--- src/rtl/instruction_fetch.sv ---
// instruction_fetch: IF stage owning the PC, fetching over valid/ready with a skid buffer and delay-slot redirects
module instruction_fetch #(
  parameter logic [31:0] RESET_PC   = 32'h0000_0000,
  parameter logic [31:0] EXC_VECTOR = 32'h0000_0040
) (
  input  logic        clock,
  input  logic        reset,
  input  logic        ex_if_stall,
  input  logic        id_if_selpcsource,
  input  logic [1:0]  id_if_selpctype,
  input  logic [31:0] id_if_rega,
  input  logic [31:0] id_if_pcimd2ext,
  input  logic [31:0] id_if_pcindex,
  output logic [31:0] if_id_instruc,
  output logic [31:0] if_id_nextpc,
  output logic        if_mc_en,
  output logic [17:0] if_mc_addr,
  input  logic [31:0] mc_if_data,
  input  logic        mc_if_ready
);
  typedef enum logic [1:0] {IDLE, FETCH, FULL} state_t;
  state_t      state_q, state_d;
  logic [31:0] pc_q, pc_d, skid_q, skid_d, pend_tgt_q, pend_tgt_d;
  logic [31:0] instruc_q, instruc_d, nextpc_q, nextpc_d;
  logic        pend_q, pend_d;
  logic        redirect;
  logic [31:0] tgt, pc4, npc;
  assign tgt = id_if_selpctype == 2'b00 ? id_if_pcimd2ext :
               id_if_selpctype == 2'b01 ? id_if_rega :
               id_if_selpctype == 2'b10 ? id_if_pcindex : EXC_VECTOR;
  assign redirect = id_if_selpcsource && !ex_if_stall;
  assign pc4 = pc_q + 32'd4;
  assign npc = redirect ? tgt : pend_q ? pend_tgt_q : pc4;
  assign if_mc_en = state_q == FETCH;
  assign if_mc_addr = pc_q[19:2];
  assign if_id_instruc = instruc_q;
  assign if_id_nextpc = nextpc_q;
  // Next-state: fetch completion, skid capture on stall, bubble insertion and pending redirect
  always_comb begin
    state_d    = state_q;
    pc_d       = pc_q;
    skid_d     = skid_q;
    pend_d     = pend_q;
    pend_tgt_d = pend_tgt_q;
    instruc_d  = instruc_q;
    nextpc_d   = nextpc_q;
    case (state_q)
      IDLE: state_d = FETCH;
      FETCH: begin
        if (mc_if_ready && !ex_if_stall) begin
          instruc_d = mc_if_data;
          nextpc_d  = pc4;
          pc_d      = npc;
          pend_d    = 1'b0;
        end else if (mc_if_ready) begin
          skid_d  = mc_if_data;
          state_d = FULL;
        end else if (!ex_if_stall) begin
          instruc_d = 32'd0;
          if (redirect) begin
            pend_d     = 1'b1;
            pend_tgt_d = tgt;
          end
        end
      end
      FULL: begin
        if (!ex_if_stall) begin
          instruc_d = skid_q;
          nextpc_d  = pc4;
          pc_d      = npc;
          pend_d    = 1'b0;
          state_d   = FETCH;
        end
      end
      default: state_d = IDLE;
    endcase
  end
  // State registers with asynchronous active-low clear
  always_ff @(posedge clock or negedge reset) begin
    if (!reset) begin
      state_q    <= IDLE;
      pc_q       <= RESET_PC;
      skid_q     <= 32'd0;
      pend_q     <= 1'b0;
      pend_tgt_q <= 32'd0;
      instruc_q  <= 32'd0;
      nextpc_q   <= 32'd0;
    end else begin
      state_q    <= state_d;
      pc_q       <= pc_d;
      skid_q     <= skid_d;
      pend_q     <= pend_d;
      pend_tgt_q <= pend_tgt_d;
      instruc_q  <= instruc_d;
      nextpc_q   <= nextpc_d;
    end
  end
endmodule

--- config.mk ---
export PLATFORM = asap7
export DESIGN_NAME = instruction_fetch
export DESIGN_NICKNAME = d
export VERILOG_FILES = /design/src/rtl/instruction_fetch.sv
export SDC_FILE = /design/constraint.sdc
export NUM_CORES = 1
export LEC_CHECK = 0
export BUFFER_PORTS_ARGS = -buffer_cell BUFx2_ASAP7_75t_R
export CORE_ASPECT_RATIO = 0.6
export CORE_MARGIN = 1.2
export CORE_UTILIZATION = 40
export CORNER = WC
export DETAILED_ROUTE_END_ITERATION = 8
export GPL_TIMING_DRIVEN = 1
export HOLD_SLACK_MARGIN = 3.0
export SYNTH_ARGS = -nofsm -noshare
export SYNTH_HDL_FRONTEND = slang
export SYNTH_SLANG_ARGS = --single-unit
--- constraint.sdc ---
# times in ps, capacitances in fF
create_clock -name clock -period 570 [get_ports clock]
set_input_delay 57 -clock clock [delete_from_list [all_inputs] [get_ports clock]]
set_output_delay 57 -clock clock [all_outputs]
set_load 2 [all_outputs]
* Word-level counts from Yosys, hierarchy flattened *
Index checks and enable logic that the tools add are counted.

storage, ports and cells
  bits in registers = 163
  input bits = 135
  logic and storage cells = 60
  output and inout bits = 83

operators by class
  $add $sub $neg = 1
  reduce and logical (&&, ||, !) cells = 12
  eq/ne operators = 11
  mux-type cells = 26
  bitwise gates (word level) = 3

operators by type and width
  operator               count
  $mux 32                13
  $pmux 32 s2            3
  $add 32x3->32 const B  1
  $reduce_and 5->1       2
  $reduce_and 3->1       3
  $mux 2                 3
  $ne 3x2->1 const B     2
  $pmux 2 s3             1
  $mux 1                 5
  $eq 2x1->1 const B     2
  $eq 2x2->1 const B     2
  $logic_not 2->1        2
  $ne 2x1->1 const B     2
  $ne 2x2->1 const B     2
  $reduce_and 4->1       1
  $ne 3x1->1 const B     1
  $not 1->1              3
  $logic_and 1x1->1      2
  $pmux 1 s2             1
  $reduce_bool 2->1      1
  $logic_not 1->1        1

* Depth between registers and ports, before layout *
Gate-level depths: netlist (run 1).

  depth after elaboration = 7
  gate-level depth with buffers = 8

* Worst setup path before layout (run 1) *
No wires, ideal clock.

  kind = register to register
  from = register pc_q[2]
  to = register pc_q[23]
  clock period less this slack = 495.4 ps
  cell stages (with the launch flop) = 9
  arrival time = 462.2 ps
  library setup time = 33.3 ps
  setup slack = 74.6 ps
  cell sequence = DFFASRHQNx1 > OR3x1 > BUFx2 > OR4x1 > BUFx3 > OR4x1 > AOI21x1 > AO32x1 > BUFx2

between the ends
  word-level cells in the longest chain between the ends = 5

RTL lines
  what                        line    text
  start: declaration          23      logic [31:0] pc_q, pc_d, skid_q, skid_d, pend_tgt_q, pend_tgt_d;
  start signal: assignment    90      pc_q <= pc_d;
  $add 32x3->32 *             32      assign pc4 = pc_q + 32'd4;
  $mux 32 * (2 in a row)      33      assign npc = redirect ? tgt : pend_q ? pend_tgt_q : pc4;
  $mux 32 (on tied branches)  67, 50
  $pmux 32 s2 *               47      case (state_q)

Every way passes the cells marked *; elsewhere a longest branch is shown, timed or not. The select of a mux whose other input is x is not followed.
A chain may end at the register's enable or synchronous reset.

* Worst setup path after layout (run 1) *
  from = register pc_q[8]
  to = register nextpc_q[22], in the netlist if_id_nextpc[22]

between the ends
  word-level cells in the longest chain between the ends = 3

RTL lines
  what                        line    text
  $add 32x3->32 *             32
  $mux 32 (on tied branches)  67, 50
  $pmux 32 s2 *               47
  end signal: assignment      95      nextpc_q <= nextpc_d;
  end: declaration            24      logic [31:0] instruc_q, instruc_d, nextpc_q, nextpc_d;

Marked as above.

==> run metrics, run 1 <==
VDD IR-drop max 2220 uV; worst path bufs/invs 0; Cell Pwr Density approximately 7000 nW/um^2; Syn-to-layout area delta 25.1%; Post-DP HPWL between 2000 and 3000 um; hold_buf cts 74; Nets between 1500 and 2000; Final period util 0.939; Seq/Total Area, Yosys 0.438; register area approximately 62 um^2; Crit. End Element register; switching pwr ~440 uW; Seq pwr share 0.370; number of global-route vias before repair roughly 10000; R2R cell count 5; status finished clean; synthesis-stage register bit count 163; Top Ports 218; # fillers roughly 1900; I/O Buffers ~220; CP Cell Sequence OR5x1 -> OR4x1 -> OR3x1 -> XOR2x2 -> AO21x1; worst-margin pin slew between 200 and 250 ps; Die Ht around 17 um; worst slew margin relative to its limit 0.223; Final setup viols 0; Worst R2R End if_id_nextpc[22]$_DFFE_PN0P_; P_int approximately 800 uW; Final Hold Viols 0; initial drt markers 370; Synth cell types 34; Avg Inst Size Synth about 0.14 um^2; Cells after Synth roughly 1000; Top FF cell, synth DFFASRHQNx1; critical path type reg -> reg; dpl ws around 48 ps; Net Sw Frac 0.354; Crit path required time roughly 650 ps; multi-input logic area approximately 65 um^2; final antenna-violating net count 0; Initial Utilization 0.408; setup TNS 0 ps; crit-path max cell delay roughly 130 ps; delay-heaviest family, CP simple AND/OR/NAND/NOR gates; clock root buffer BUFx8; share of layout cells above drive strength 1 0.370; drt pass-1 iters 4; Core Rows 53; Tot GR Track Use 0.103; CORE AREA between 300 and 400 um^2; Vias around 12000; Reg clk slew, reported paths between 20 and 25 ps; final slew viol count 0; crit-path max FO 9; critical path's slowest cell DFFASRHQNx1; Tmin final around 540 ps; grt total ovfl 0; CTS tree done; Async S/R FF share, synth 1.00; combinational power share 0.385; Crit Reg-Reg Startpoint pc_q[8]$_DFFE_PN0P_; Fmax achieved 1870 MHz; clock insertion delay at the later pin of the skew report roughly 120 ps; clock tree buffer depth 2; Post-CTS Setup Bufs 0; Ys Warns 1; number of H-tree levels 4; first-pass GRT wire length 5800 um; Worst Setup Slack, final 35.0 ps; max_cap viols 0; critical path launch point type register; largest net degree at the start of global routing 69; # diodes 0; Die ar. about 450 um^2; Clk network pwr share 0.244; area of the mapped netlist approximately 140 um^2; DRT Wirelength between 3000 and 4000 um; Arr. time, crit path around 620 ps; RSZ-0062 raised after global routing false; routability congestion estimate between 0.5 and 0.6; DRC viols 0; CTS Sinks 163; drt via density 7.38; Routed WL per cell around 2.5 um; Hold Crit Class in -> async; cts bufs inserted 17; r2r setup slk 35 ps; Clock Skews 10.1 ps; Die X 26.6 um; static leakage around 1.6 uW
-- per-stage QoR --
step / instance area, um^2 / util / total power, uW / hold slack [ps] / instances
2_1_floorplan: 148 / - / 816 / 28.8 / 1198
3_3_place_gp: 163 / 0.473 / 931 / 79.5 / 1461
3_5_place_dp: 163 / 0.473 / 936 / 80.2 / 1461
4_1_cts: 176 / 0.510 / 1250 / 3.05 / 1567
5_1_grt: 176 / 0.510 / 1290 / 3.84 / 1567
6_report: 176 / 0.510 / 1240 / 2.48 / 1567
-- logic make-up (layout without fill, tap and decap cells) --
group	after synthesis	count (layout)	share of synthesized area
other	1	163	0.000310
xor gates and xnor gates	11	11	0.0125
buffers and inverters	250	513	0.0991
DFF	163	163	0.438
AOI/OAI and AO/OA	346	346	0.278
and+or+nand+nor	265	265	0.171
-- placed cells by master (no fill, tap or decap), types with 3 or more instances in the layout --
master / count
AO22x1: 20
OR2x2: 8
OAI22x1: 8
OAI21x1: 13
AND4x1: 8
BUFx6f: 6
XNOR2x2: 9
AO21x1: 109
BUFx8: 3
NAND2x1: 55
AO221x1: 47
OR5x1: 4
NOR2x1: 42
BUFx5: 3
BUFx2: 310
OR3x1: 34
AOI22x1: 5
OA211x2: 16
TIEHIx1: 163
INVx6: 4
AO32x1: 7
BUFx16f: 16
NOR3x1: 4
AOI21x1: 27
AOI211x1: 3
OA21x2: 81
BUFx3: 8
AND5x1: 6
INVx1: 150
AND2x2: 52
OR4x1: 17
AO211x2: 5
INVx5: 3
OA31x2: 3
DFFASRHQNx1: 163
AND3x1: 35
-- Yosys cell counts, drive strengths merged (2+ instances only) --
| library cell | count | area [um^2] |
|---|---|---|
| DFFASRHQN | 163 | 61.8 |
| INV | 152 | 6.65 |
| AO21 | 109 | 9.54 |
| BUF | 98 | 7.32 |
| OA21 | 81 | 8.27 |
| NAND2 | 55 | 4.81 |
| AND2 | 52 | 4.55 |
| AO221 | 47 | 6.85 |
| NOR2 | 42 | 3.67 |
| AND3 | 35 | 3.06 |
| OR3 | 34 | 2.97 |
| AOI21 | 27 | 3.15 |
| AO22 | 21 | 2.77 |
| OR4 | 17 | 1.74 |
| OA211 | 16 | 1.87 |
| OAI21 | 13 | 1.52 |
| XNOR2 | 9 | 1.44 |
| AND4 | 8 | 0.816 |
| OAI22 | 8 | 1.17 |
| OR2 | 8 | 0.700 |
| AO32 | 7 | 0.816 |
| AND5 | 6 | 0.700 |
| AO211 | 5 | 1.17 |
| AOI22 | 5 | 0.729 |
| NOR3 | 4 | 0.642 |
| OR5 | 4 | 0.467 |
| AOI211 | 3 | 0.525 |
| OA31 | 3 | 0.656 |
| XOR2 | 2 | 0.321 |
-- power by group through the flow --
stage | combinational [uW] | sequential (uW) | clock [uW]
6_report | 478 | 460 | 303
5_1_grt | 506 | 466 | 316
4_1_cts | 481 | 459 | 307
3_5_place_dp | 472 | 464 | 0
3_3_place_gp | 469 | 461 | 0
2_1_floorplan | 362 | 454 | 0
-- flip-flops by register name, indices dropped and copies added (netlist names) --
signal / count
if_id_instruc: 32
skid_q: 32
pc_q: 32
pend_q: 1
pend_tgt_q: 32
state_q: 2
if_id_nextpc: 32
-- area by class of cell --
| type | count | share of cell area |
|---|---|---|
| multi-input cells | 622 | 0.369 |
| flip-flops and latches | 163 | 0.350 |
| repair buffers | 329 | 0.141 |
| tie cells | 163 | 0.0404 |
| inverters | 152 | 0.0379 |
| clock buffers | 18 | 0.0313 |
| well taps | 106 | 0.0175 |
| clock inverters | 14 | 0.0120 |
-- worst max path at each step --
stage,slack [ps],to,depth (start not counted),startpoint
2_1_floorplan,75,pc_q[23]$_DFFE_PN0P_,8,pc_q[2]$_DFFE_PN0P_
3_3_place_gp,57,if_id_nextpc[22]$_DFFE_PN0P_,5,pc_q[7]$_DFFE_PN0P_
6_report,35,if_id_nextpc[22]$_DFFE_PN0P_,5,pc_q[8]$_DFFE_PN0P_
3_5_place_dp,48,if_id_nextpc[22]$_DFFE_PN0P_,5,pc_q[8]$_DFFE_PN0P_
5_1_grt,24,if_id_nextpc[22]$_DFFE_PN0P_,5,pc_q[8]$_DFFE_PN0P_
4_1_cts,41,if_id_nextpc[22]$_DFFE_PN0P_,5,pc_q[8]$_DFFE_PN0P_
-- worst reg2reg max path, stage by stage (launching register included) --
cell         delay (ps)
DFFASRHQNx1         128
OR5x1                99
OR4x1               109
OR3x1                81
XOR2x2               58
AO21x1               27
-- per-layer routing --
layer / track usage / routed length, um
M7: 0 / 0
M6: 0 / 0
M5: 0.0201 / 113
M4: 0.0572 / 542
M3: 0.164 / 1500
M2: 0.272 / 1700
No activity file was read; power rests on OpenSTA's default activity.
==> inputs of run 2 (changes only) <==
--- a/config.mk
+++ b/config.mk
@@ -8,7 +8,7 @@
 export BUFFER_PORTS_ARGS = -buffer_cell BUFx2_ASAP7_75t_R
 export CORE_ASPECT_RATIO = 0.6
 export CORE_MARGIN = 1.2
-export CORE_UTILIZATION = 40
+export CORE_UTILIZATION = 30
 export CORNER = WC
 export DETAILED_ROUTE_END_ITERATION = 8
 export GPL_TIMING_DRIVEN = 1
==> constraint.sdc (replaced) <==
# times in ps, capacitances in fF
create_clock -name clock -period 460 [get_ports clock]
set_input_delay 46 -clock clock [delete_from_list [all_inputs] [get_ports clock]]
set_output_delay 46 -clock clock [all_outputs]
set_load 2 [all_outputs]
==> run metrics, run 2 (same netlist as run 1, synthesis figures left out) <==
clock root buffer BUFx8; Final Hold Viols 0 (unchanged); Crit path required time 537 ps (-114 ps); Clk network pwr share 0.243 (about the same); post-layout util 0.401 (-0.109); routability congestion estimate 0.573 (-1.5%); Die Ht 19.2 um (+13%); I/O Buffers 217 (unchanged); Core Rows 61 (+15%); Net Sw Frac 0.348 (-0.00524); cts bufs inserted 17 (unchanged); Die ar. 583 um^2 (+29%); CTS tree done; most frequent cells in the layout BUFx2, DFFASRHQNx1, TIEHIx1; Die X 30.4 um (+14%); R2R cell count 6 (+1); critical path launch point type register; Reg clk slew, reported paths 20 ps (about the same); final antenna-violating net count 0 (unchanged); Cell Pwr Density 8630 nW/um^2 (+23%); drt pass-1 iters 4 (unchanged); total chip power 1590 uW (+28%); Hold Crit Class in -> reg; first-pass GRT wire length 6030 um (+3.9%); share of layout cells above drive strength 1 0.406 (+0.0355); Tmin final 471 ps (-63.8 ps); Hold Path Sink pend_tgt_q[17]$_DFFE_PN0P_; RSZ-0062 raised after global routing true; number of H-tree levels 4 (unchanged); Nets 1662 (+5.0%); Final period util 1.02 (+0.0858); VDD IR-drop max 3910 uV (+76%); crit-path max FO 6 (-3); clock tree buffer depth 2 (unchanged); static leakage 1.80 uW (+9.2%); drt via density 7.01 (-5.0%); r2r setup slk -11 ps (-46 ps); worst slew margin relative to its limit 0.453 (+0.230); P_int 1040 uW (+29%); grt total ovfl 0 (unchanged); Crit Reg-Reg Startpoint pc_q[13]$_DFFE_PN0P_; Seq pwr share 0.344 (-0.026); combinational power share 0.412 (+0.027); switching pwr 554 uW (+26%); final slew viol count 0 (unchanged); initial drt markers 285 (-23%); DRC viols 0 (unchanged); # diodes 0 (unchanged); Post-DP HPWL 3090 um (+7.6%); Hold WS 10.3 ps (+7.79 ps); worst-margin pin slew 175 ps (-73.7 ps); number of global-route vias before repair 10300 (-0.62%); Worst Setup Slack, final -11.3 ps (-46.2 ps); Arr. time, crit path 548 ps (-68 ps); Fmax achieved 2120 MHz (+14%); largest net degree at the start of global routing 70 (+1.4%); Final setup viols 11 (+11); Vias 11900 (+2.6%); CORE AREA 460 um^2 (+33%); dpl ws -23.7 ps (-72.1 ps); Worst R2R End pc_q[25]$_DFFE_PN0P_; Tot GR Track Use 0.0832 (-0.0200); Top Ports 218 (unchanged); Routed WL per cell 2.41 um (-2.1%); critical path type reg -> reg; clock insertion delay at the later pin of the skew report 116 ps (about the same); Syn-to-layout area delta 30.8%; commonest non-fill, non-tap cell in the layout BUFx2; Initial Utilization 0.307 (-0.102); hold path startpoint id_if_rega[17]; DRT Wirelength 4080 um (+5.8%); status finished with violations; cell area after placement 170 um^2 (+3.9%); CTS Sinks 163 (unchanged); post-route cell area 184 um^2 (+4.6%); Clock Skews 9.91 ps (-0.210 ps); max_cap viols 0 (unchanged); Hold Path Stages 3; Crit. End Element register; failing checks setup timing
## run 2: changes by cell type in the layout (fill, tap and decap cells not counted), sizes merged
cell / before / now
CKINVDC: 3 / 0
BUF: 347 / 429
## run 2: repair_timing
| action | CTS | global route |
|---|---|---|
| hold buffers | 88 | 0 |
| endpoints found under the hold margin | 155 | 0 |
| endpoints found under the setup margin | 17 | 21 |
| setup buffers | 3 | 4 |
| pin swaps | 6 | 10 |
## run 2: worst max-delay path: stages (launching register included)
cell and delay, ps:
DFFASRHQNx1 113, OR4x1 75, OR4x2 96, BUFx6f 41, OA21x2 39, OR3x1 45
AOI22x1 22
## run 2: worst max-delay path by stage
stage,cells after the start,end,slack [ps],start
2_1_floorplan,8,pc_q[17]$_DFFE_PN0P_,-23,pc_q[2]$_DFFE_PN0P_
3_3_place_gp,6,pc_q[24]$_DFFE_PN0P_,-23,pc_q[5]$_DFFE_PN0P_
3_5_place_dp,6,pc_q[24]$_DFFE_PN0P_,-24,pc_q[5]$_DFFE_PN0P_
4_1_cts,6,pc_q[24]$_DFFE_PN0P_,-8,pc_q[6]$_DFFE_PN0P_
5_1_grt,6,pc_q[22]$_DFFE_PN0P_,-18,pc_q[13]$_DFFE_PN0P_
6_report,6,pc_q[25]$_DFFE_PN0P_,-11,pc_q[13]$_DFFE_PN0P_
## run 2: final cells by class
type                       instances  area [um^2]
tap                              153         4.46
tie                              163         7.13
multi-input combinational        622         65.5
timing repair buffer             408         31.7
clock buffer                      21         6.09
clock inverter                    11         1.12
inverter                         152         6.69
fill                            2328          275
sequential                       163         61.8
## run 2: power by group through the flow
stage	sequential [uW]	combinational, uW	clock, uW
global route	555	693	405
detailed placement	554	643	0
floorplan	562	449	0
CTS	548	657	393
global placement	553	639	0
finish	548	656	387
## run 2: routing by layer
metal | vias to the layer above | GRT usage | share of wire | wire [um]
M7 | - | 0 | 0 | 0
M6 | 0 | 0 | 0 | 0
M5 | 0 | 0.0160 | 0.029 | 117
M4 | 117 | 0.0445 | 0.14 | 562
M3 | 855 | 0.134 | 0.40 | 1620
M2 | 6535 | 0.219 | 0.44 | 1780
M1 | 4356 | - | - | -
## run 2: stage by stage
stage	TNS (ps)	instances
2_1_floorplan	-167	1198
3_3_place_gp	-101	1566
3_5_place_dp	-142	1566
4_1_cts	-27.8	1689
5_1_grt	-156	1693
6_report	-53.5	1693
==> inputs of run 3 (changes only) <==
==> constraint.sdc (replaced) <==
# times in ps, capacitances in fF
create_clock -name clock -period 425 [get_ports clock]
set_input_delay 42.5 -clock clock [delete_from_list [all_inputs] [get_ports clock]]
set_output_delay 42.5 -clock clock [all_outputs]
set_load 2 [all_outputs]
==> run metrics, run 3 (same netlist as run 1, synthesis figures left out) <==
Reg clk slew, reported paths 21 ps (about the same); wire length on M2 1820 um (+2.1%); VDD IR-drop max 3760 uV (-3.7%); number of H-tree levels 4 (unchanged); Clk network pwr share 0.235 (-0.008); clock root buffer BUFx8; switching pwr 608 uW (+9.7%); final slew viol count 0 (unchanged); # fillers 2291 (-1.6%); final antenna-violating net count 0 (unchanged); crit-path max FO 6 (unchanged); Worst Setup Slack, final -55.9 ps (-44.7 ps); setup TNS -1271 ps (-1218 ps); CORE AREA 460 um^2 (unchanged); cts bufs inserted 17 (unchanged); CTS Sinks 163 (unchanged); critical path's slowest cell DFFASRHQNx1; routability congestion estimate 0.576 (+0.61%); clock tree buffer depth 2 (unchanged); Crit path required time 506 ps (-30 ps); worst slew margin relative to its limit 0.293 (-0.161); Final period util 1.13 (+0.107); fin cells 1720 (+1.6%); DRC viols 0 (unchanged); Cell Pwr Density 9180 nW/um^2 (+6.3%); most frequent cells in the layout BUFx2, DFFASRHQNx1, TIEHIx1; Nets 1689 (+1.6%); critical path launch point type register; number of global-route vias before repair 10700 (+3.3%); I/O Buffers 217 (unchanged); routed wl M4 534 um (-5.0%); Vias 12000 (+1.4%); max_cap viols 0 (unchanged); Die X 30.4 um (unchanged); Final setup viols 44 (+33); worst-margin pin slew 226 ps (+51.4 ps); Post-DP HPWL 3110 um (+0.77%); Tot GR Track Use 0.0846 (+0.00135); initial drt markers 307 (+7.7%); CTS tree done; P_int 1120 uW (+8.0%); status finished with violations; Clock Skews 10.3 ps (+0.376 ps); # diodes 0 (unchanged); Routed WL per cell 2.40 um (-0.60%); commonest non-fill, non-tap cell in the layout BUFx2; static leakage 1.88 uW (+4.8%); Initial Utilization 0.307 (unchanged); grt total ovfl 0 (unchanged); Net Sw Frac 0.352 (+0.00345); Tmin final 481 ps (+9.67 ps); Final Hold Viols 0 (unchanged); Top Ports 218 (unchanged); Crit. End Element register; crit-path max cell delay 105 ps (-8 ps); drt pass-1 iters 4 (unchanged); clock insertion delay at the later pin of the skew report 117 ps (about the same); Arr. time, crit path 562 ps (+14 ps); combinational power share 0.420 (+0.008); DRT Wirelength 4120 um (+0.98%); CP Cell Sequence OR5x1 -> OR3x1 -> BUFx6f -> OR4x1 -> XOR2x2 -> OA21x2; failing checks setup timing; Hold Crit Class in -> reg; share of layout cells above drive strength 1 0.421 (+0.0153); Inst Count DP 1577 (+0.70%); Seq pwr share 0.345 (about the same); routed length on M3 1640 um (+1.4%); critical path type reg -> reg; Syn-to-layout area delta 33.7%; first-pass GRT wire length 6160 um (+2.1%); Core Rows 61 (unchanged); drt via density 6.99 (-0.18%); Die ar. 583 um^2 (unchanged); largest net degree at the start of global routing 76 (+8.6%); RSZ-0062 raised after global routing true; DR top layer M5; Fmax achieved 2080 MHz (-2.0%); Die Ht 19.2 um (unchanged)
[run 3: cell count changes in the layout (fill, tap and decap cells not counted), sizes merged]
cell | before | now
CKINVDC | 0 | 2
INV | 163 | 162
BUF | 429 | 455
[run 3: layer usage]
metal,GRT usage,up-vias
M6,0,0
M2,0.223,6662
M4,0.0425,127
M5,0.0166,0
M1,-,4406
M7,0,-
M3,0.137,835
[run 3: worst max-delay path, delay by kind of cell, from the launching register on]
| family | cells | cell delay, ps |
|---|---|---|
| and+or+nand+nor | 3 | 217 |
| DFF | 1 | 105 |
| xor gates and xnor gates | 1 | 53 |
| buffers and inverters | 1 | 40 |
| AOI/OAI and AO/OA | 1 | 29 |
[run 3: timing repair]
action / 4_1_cts / 5_1_grt
pin swaps: 21 / 29
setup buffers: 13 / 6
hold buffers: 92 / 0
cloned: 1 / 0
endpoints found under the hold margin: 165 / 0
endpoints found under the setup margin: 60 / 49
[run 3: metrics by stage]
stage          worst slack (ps)  power [uW]  hold slack (ps)  area (um^2)   util
2_1_floorplan             -58.0        1100             14.3          148      -
3_3_place_gp              -45.4        1300             74.3          171  0.372
3_5_place_dp              -50.1        1300             72.7          171  0.372
4_1_cts                   -48.9        1730             4.14          187  0.407
5_1_grt                   -58.5        1790             4.14          188  0.410
6_report                  -55.9        1730             8.91          188  0.410
[run 3: final cells by class]
type / count / area (um^2) / area share
sequential: 163 / 61.8 / 0.328
multi-input combinational: 622 / 66.1 / 0.351
timing repair buffer: 435 / 34.8 / 0.185
clock buffer: 20 / 5.76 / 0.0306
clock inverter: 12 / 1.60 / 0.00851
tap: 153 / 4.46 / 0.0237
inverter: 152 / 6.74 / 0.0358
tie: 163 / 7.13 / 0.0378
[run 3: path summary, 6_finish.rpt]
kind	start	to	slack, ps	cells past startpoint
max in group asynchronous	reset	pc_q[25]$_DFFE_PN0P_	309	4
min in group asynchronous	reset	if_id_instruc[13]$_DFFE_PN0P_	15	4
worst min register to register	pend_tgt_q[24]$_DFFE_PN0P_	pend_tgt_q[24]$_DFFE_PN0P_	82	1
worst max register to register	pc_q[4]$_DFFE_PN0P_	if_id_nextpc[28]$_DFFE_PN0P_	-56	6
worst min-delay path	id_if_rega[3]	pend_tgt_q[3]$_DFFE_PN0P_	9	3
worst max-delay path	pc_q[4]$_DFFE_PN0P_	if_id_nextpc[28]$_DFFE_PN0P_	-56	6
[run 3: power groups by stage]
stage          sequential [uW]  clock, uW  combinational [uW]
6_report                   596        406                 726
5_1_grt                    604        424                 767
4_1_cts                    596        411                 722
3_5_place_dp               603          0                 700
3_3_place_gp               601          0                 696
2_1_floorplan              609          0                 486
